**src/rtl/mod_updown_counter.sv**
```systemverilog
// Loadable modulo-MODULO up/down counter with combinational terminal count and registered wrap pulse.
// Define COUNTER_SATURATE_EN to make the count stop at its limits instead of wrapping.
module mod_updown_counter #(
   parameter int unsigned WIDTH  = 4,
   parameter int unsigned MODULO = 10
) (
   input  logic             clk,
   input  logic             clear_n,
   input  logic             en,
   input  logic             up,
   input  logic             load,
   input  logic [WIDTH-1:0] load_val,
   output logic [WIDTH-1:0] count,
   output logic             tc,
   output logic             wrap
);

   localparam logic [WIDTH-1:0] LAST = WIDTH'(MODULO - 1);

   logic [WIDTH-1:0] count_q, count_d;
   logic [WIDTH-1:0] cur;
   logic             wrap_q, wrap_d;
   logic             at_top, at_bot;
`ifdef COUNTER_SATURATE_EN
   logic             pinned_q, pinned_d;
`endif

   always_comb begin
      // An out-of-range value is stepped as if it were the top of the range.
      cur     = (32'(count_q) >= MODULO) ? LAST : count_q;
      at_top  = (cur == LAST);
      at_bot  = (cur == '0);
      count_d = count_q;
      wrap_d  = 1'b0;
`ifdef COUNTER_SATURATE_EN
      pinned_d = 1'b0;
`endif
      if (load) begin
         count_d = (32'(load_val) >= MODULO) ? LAST : load_val;
      end else if (en) begin
`ifdef COUNTER_SATURATE_EN
         // Pulse only on the first blocked step; stay quiet while pinned.
         if ((up && at_top) || (!up && at_bot)) begin
            count_d  = up ? LAST : '0;
            pinned_d = 1'b1;
            wrap_d   = ~pinned_q;
         end else begin
            count_d = up ? cur + WIDTH'(1) : cur - WIDTH'(1);
         end
`else
         if (up) begin
            count_d = at_top ? '0 : cur + WIDTH'(1);
            wrap_d  = at_top;
         end else begin
            count_d = at_bot ? LAST : cur - WIDTH'(1);
            wrap_d  = at_bot;
         end
`endif
      end
   end

   always_ff @(posedge clk or negedge clear_n) begin
      if (!clear_n) begin
         count_q  <= '0;
         wrap_q   <= 1'b0;
`ifdef COUNTER_SATURATE_EN
         pinned_q <= 1'b0;
`endif
      end else begin
         count_q  <= count_d;
         wrap_q   <= wrap_d;
`ifdef COUNTER_SATURATE_EN
         pinned_q <= pinned_d;
`endif
      end
   end

   assign count = count_q;
   assign wrap  = wrap_q;
   assign tc    = en & ~load & ((up & (count_q == LAST)) | (~up & (count_q == '0)));

endmodule

```
**config.mk**
```make
export PLATFORM = ihp-sg13g2
export DESIGN_NAME = mod_updown_counter
export DESIGN_NICKNAME = d
export VERILOG_FILES = /design/src/rtl/mod_updown_counter.sv
export SDC_FILE = /design/constraint.sdc
export NUM_CORES = 1
export LEC_CHECK = 0
export BUFFER_PORTS_ARGS = -buffer_cell sg13g2_buf_2
export CAP_MARGIN = 20
export CORE_AREA = 20 20 83 86
export CTS_CLUSTER_DIAMETER = 120
export DETAILED_ROUTE_END_ITERATION = 10
export DIE_AREA = 0 0 103 106
export GPL_TIMING_DRIVEN = 0
export HOLD_SLACK_MARGIN = 0.1
export SETUP_SLACK_MARGIN = 0.05
export SYNTH_ARGS = -nofsm -noshare
export SYNTH_HDL_FRONTEND = slang
export SYNTH_SLANG_ARGS = --single-unit
```
**constraint.sdc**
```tcl
create_clock -name clk -period 1.3 [get_ports clk]
set_input_delay 0.26 -clock clk [delete_from_list [all_inputs] [get_ports clk]]
set_output_delay 0.26 -clock clk [all_outputs]
set_load 0.01 [all_outputs]
```
Word level (Yosys, flattened, before mapping):

Cells that the tools add are included.

* bitwise operators: 7
* equality and inequality tests: 2
* reduce and logical (&&, ||, !) cells: 3
* muxes and demuxes: 10
* $lt $le $gt $ge: 2
* $add $sub $neg: 2

Operators by type and width (count)
* $mux 4: 7
* $eq 4x4->1 const B: 2
* $ge 4x4->1 const B: 2
* $logic_not 4->1: 2
* $add 4x1->4 const B: 1
* $and 1x1->1: 4
* $sub 4x1->4 const B: 1
* $mux 1: 3
* $not 1->1: 2
* $reduce_bool 2->1: 1
* $or 1x1->1: 1

* input port bits: 9
* output and inout bits: 6
* bits in registers: 5

Logic depth before layout (Yosys ltp):

* word-level depth: 7
* gate-level depth with buffers: 5
* depth with buffers taken out: 4

Worst setup path before layout:

OpenSTA, ideal clock, no wires.

* kind: reg-to-output
* start point: register count_q[3], in the netlist count[3]
* end point: output tc
* data arrival time: 641 ps
* setup slack: 399 ps
* path buffers: 1
* stages on the path, launching flop included: 5
* data required time: 1040 ps
* cells stage by stage: dfrbpq_1 > buf_8 > and2_1 > a21oi_1 > nor4_1

* word-level cells in the longest chain between the ends: 4

Ends and longest elaborated chain
* start, declared: line 20 `logic [WIDTH-1:0] count_q, count_d;`
* start signal, assigned: line 70 `count_q <= count_d;`
* $eq 4x4->1 / $logic_not 4->1 (equally long branches): line 80 `assign tc = en & ~load & ((up & (count_q == LAST)) | (~up & (count_q == '0)));`
* $and 1x1->1: line 80
* $or 1x1->1 *: line 80
* $and 1x1->1 *: line 80
* end, declared: line 14 `output logic tc,`

Mark *: on every way between the ends. The rest lies on a longest branch, timed or not.

Worst setup path after layout:

Same ends and word-level chain as after synthesis.

==> results.md <==
- Mean Syn Cell Area: 13.9 sq um
- Detail Route Antenna Nets: 0
- Clock tree buffer depth: 2
- H-tree depth: 1
- Area contributors post-synth: dfrbpq_1, o21ai_1, buf_8
- Starting DRC count in detailed routing: 45
- Final-report hold violation count: 0
- Clock network fraction of total power: 18.4%
- Minimum setup slack among reg-to-reg paths: 0.28 ns
- Register area share after synthesis: 30.8%
- Num tapcells: 0
- Post-Route Setup TNS: 0 ns
- Syn Nets: 66
- Mux share of post-synthesis cell area: 5.02%
- Sw frac: 24.6%
- Sw power: 115 uW
- Placeable Area: 3770 sq um
- Compound-Gate Fraction of Synth Area: 21.7%
- Ports: 15
- Outcome: completed
- XOR/XNOR share of the synthesized area: 1.83%
- Sequential cell fraction of total power: 49.4%
- Most frequent cells in the layout: buf_2, o21ai_1, nand2_1, nor2_1, nor2b_1
- Vias: 470
- Fraction of layout instances using a drive strength above 1: 36.6%
- Max Cap Violations: 0
- Crit. End Element: primary output
- Worst-path cell chain: buf_8 > buf_8 > and2_1 > a21oi_2 > nor4_2 > buf_2
- Synth cell types: 20
- Total internal power: 353 uW
- Fin Hold WS: 0.305 ns
- Clock slew seen by the registers of the worst setup and hold paths: 0.04 ns
- RSZ-0062 raised after global routing: no
- Row cnt: 16
- Slowest-stage cell, CP: dfrbpq_2
- CTS tree: built
- Initial antenna violation count: 0
- Hold path depth: 3
- Required time worst endpoint: 1.04 ns
- Total global routing overflow: 0
- P_leak: 0.173 uW
- Final Power: 468 uW
- Worst path most repeated cell: buf_8
- Critical path type: register to primary output
- Die ar.: 10900 sq um
- Largest family of logic cells by synthesized area: simple AND/OR/NAND/NOR gates
- DR vias/cell: 5.73
- I/O Buffers: 14
- Post-synthesis simple-gate area fraction: 30.4%
- Reg2Reg Depth: 6
- Total CTS buffers: 3
- CP peak stage delay: 0.20 ns
- Largest net degree at the start of global routing: 9
- Routed length per instance: 22.4 um
- PD cells: 442 nW/um^2
- Setup violators final: 0
- Final HPWL DP: 1480 um
- Slew Limit Fails: 0
- Clock root buffer master: buf_2
- Worst setup SP type: register
- Num Clock Sinks: 5
- Post-layout min period: 1.17 ns
- Final GP Congestion: 0.491
- Hold Path Class: input pin to register
- Slew margin rel.: 92.6%
- Highest clock rate: 855 MHz
- Most common cell after layout, fill and taps aside: buf_2
- Post-synth top area share: 30.8%
- Total wire length: 1840 um
- Post-route DRC: 0
- Post-synth design cell area: 795 sq um
- Die X: 103 um
- Arrival @ worst endpoint: 0.91 ns
- GR Util All Layers: 2.44%
- Die height: 106 um
- Warnings, synthesis: 1
- Clock skew: 0.00163 ns
- Pre-antenna DRT Iters: 4
- Worst skew pair latency: 0.14 ns
- Antenna cells: 0
- Worst-Margin Slew: 0.186 ns
- Worst IR Drop VDD: 1430 uV
- Comb power frac: 32.2%
- Crit path max fanout: 8
- Max-fanout violation count: 0
- Layout area overhead: 33.1%
- Global-route wire length before repair: 2800 um
- Post-synthesis register bit count: 5
- Hold buffers post-CTS: 0
- Vias in the first global route: 458
- Syn Inst Count: 57
- Fin nets: 92
- Period utilization: 90.0%
- Starting Density: 21.1%
- Largest area contributor in the netlist: dfrbpq_1
-- cells in the mapped netlist --
cell and n:
a21o_1 1, a21oi_1 2, a221oi_1 4, a22oi_1 1, and2_1 2, buf_8 3
dfrbpq_1 5, inv_1 2, mux2_2 2, nand2_1 5, nand2b_1 3, nand3_1 1
nand3b_1 1, nor2_1 5, nor2b_1 5, nor3_1 4, nor4_1 1, o21ai_1 8
or2_1 1, xnor2_1 1
-- layout make-up --
cell class / count / area, sq um
fill: 276 / 2720
clock inverter: 1 / 5.44
timing repair buffer: 21 / 203
buffer: 3 / 70.8
multi-input combinational: 47 / 492
clock buffer: 3 / 27.2
sequential: 5 / 249
inverter: 2 / 10.9
-- state kept, by name, indices dropped and copies added (netlist names) --
signal  flops
wrap        1
count       4
-- kinds of logic (layout without fill, tap and decap cells) --
kind of cell              after synthesis  after routing
DFF                                     5              5
AOI/OAI and AO/OA                      16             16
xor gates and xnor gates                1              1
and+or+nand+nor                        28             28
muxes                                   2              2
buffers and inverters                   5             30
-- power groups by stage --
stage | sequential [uW] | clock [uW] | combinational, uW
after floorplan | 236 | 0 | 83.0
after global placement | 234 | 0 | 123
after detailed placement | 231 | 0 | 136
after CTS | 230 | 88.3 | 139
after global routing | 232 | 95.6 | 163
final | 231 | 86.3 | 150
-- timing repair --
action	CTS	global route
setup endpoints to repair	1	1
pin swaps	0	1
setup buffers	0	2
gates resized for setup	4	7
gates cloned	0	0
-- worst max-delay path, delay by kind of cell, from the launching register on --
family	cells	cell delay (ns)
simple gates	2	0.23
buf+inv	3	0.27
compound gates	1	0.07
flops	1	0.20
-- per-layer routing --
metal / wire length [um] / vias up / track usage, % / part of all wire (%)
Metal3: 732 / 12 / 3.32 / 40
Metal5: 0 / - / 0 / 0
Metal2: 1060 / 201 / 6.85 / 58
Metal4: 41 / 0 / 0.138 / 2.2
Metal1: - / 257 / - / -
-- path summary, 6_finish.rpt --
check / start / endpoint
max in group asynchronous: clear_n / count[1]
min in group asynchronous: clear_n / count[3]
setup reg to reg: count[1] / count[1]
hold reg to reg: count[2] / count[3]
setup / recovery: count[3] / tc
hold / removal: load_val[3] / count[3]
-- metrics by stage --
stage	worst slack (ns)	cell area [sq um]	std cells	utilization, %
floorplan	0.399	795	57	-
global placement	0.208	922	71	24.4
detailed placement	0.0699	958	76	25.4
CTS	0.0520	1010	80	26.7
global route	0.0583	1060	82	28.0
finish	0.130	1060	82	28.0
No activity file was read; power rests on OpenSTA's default activity.
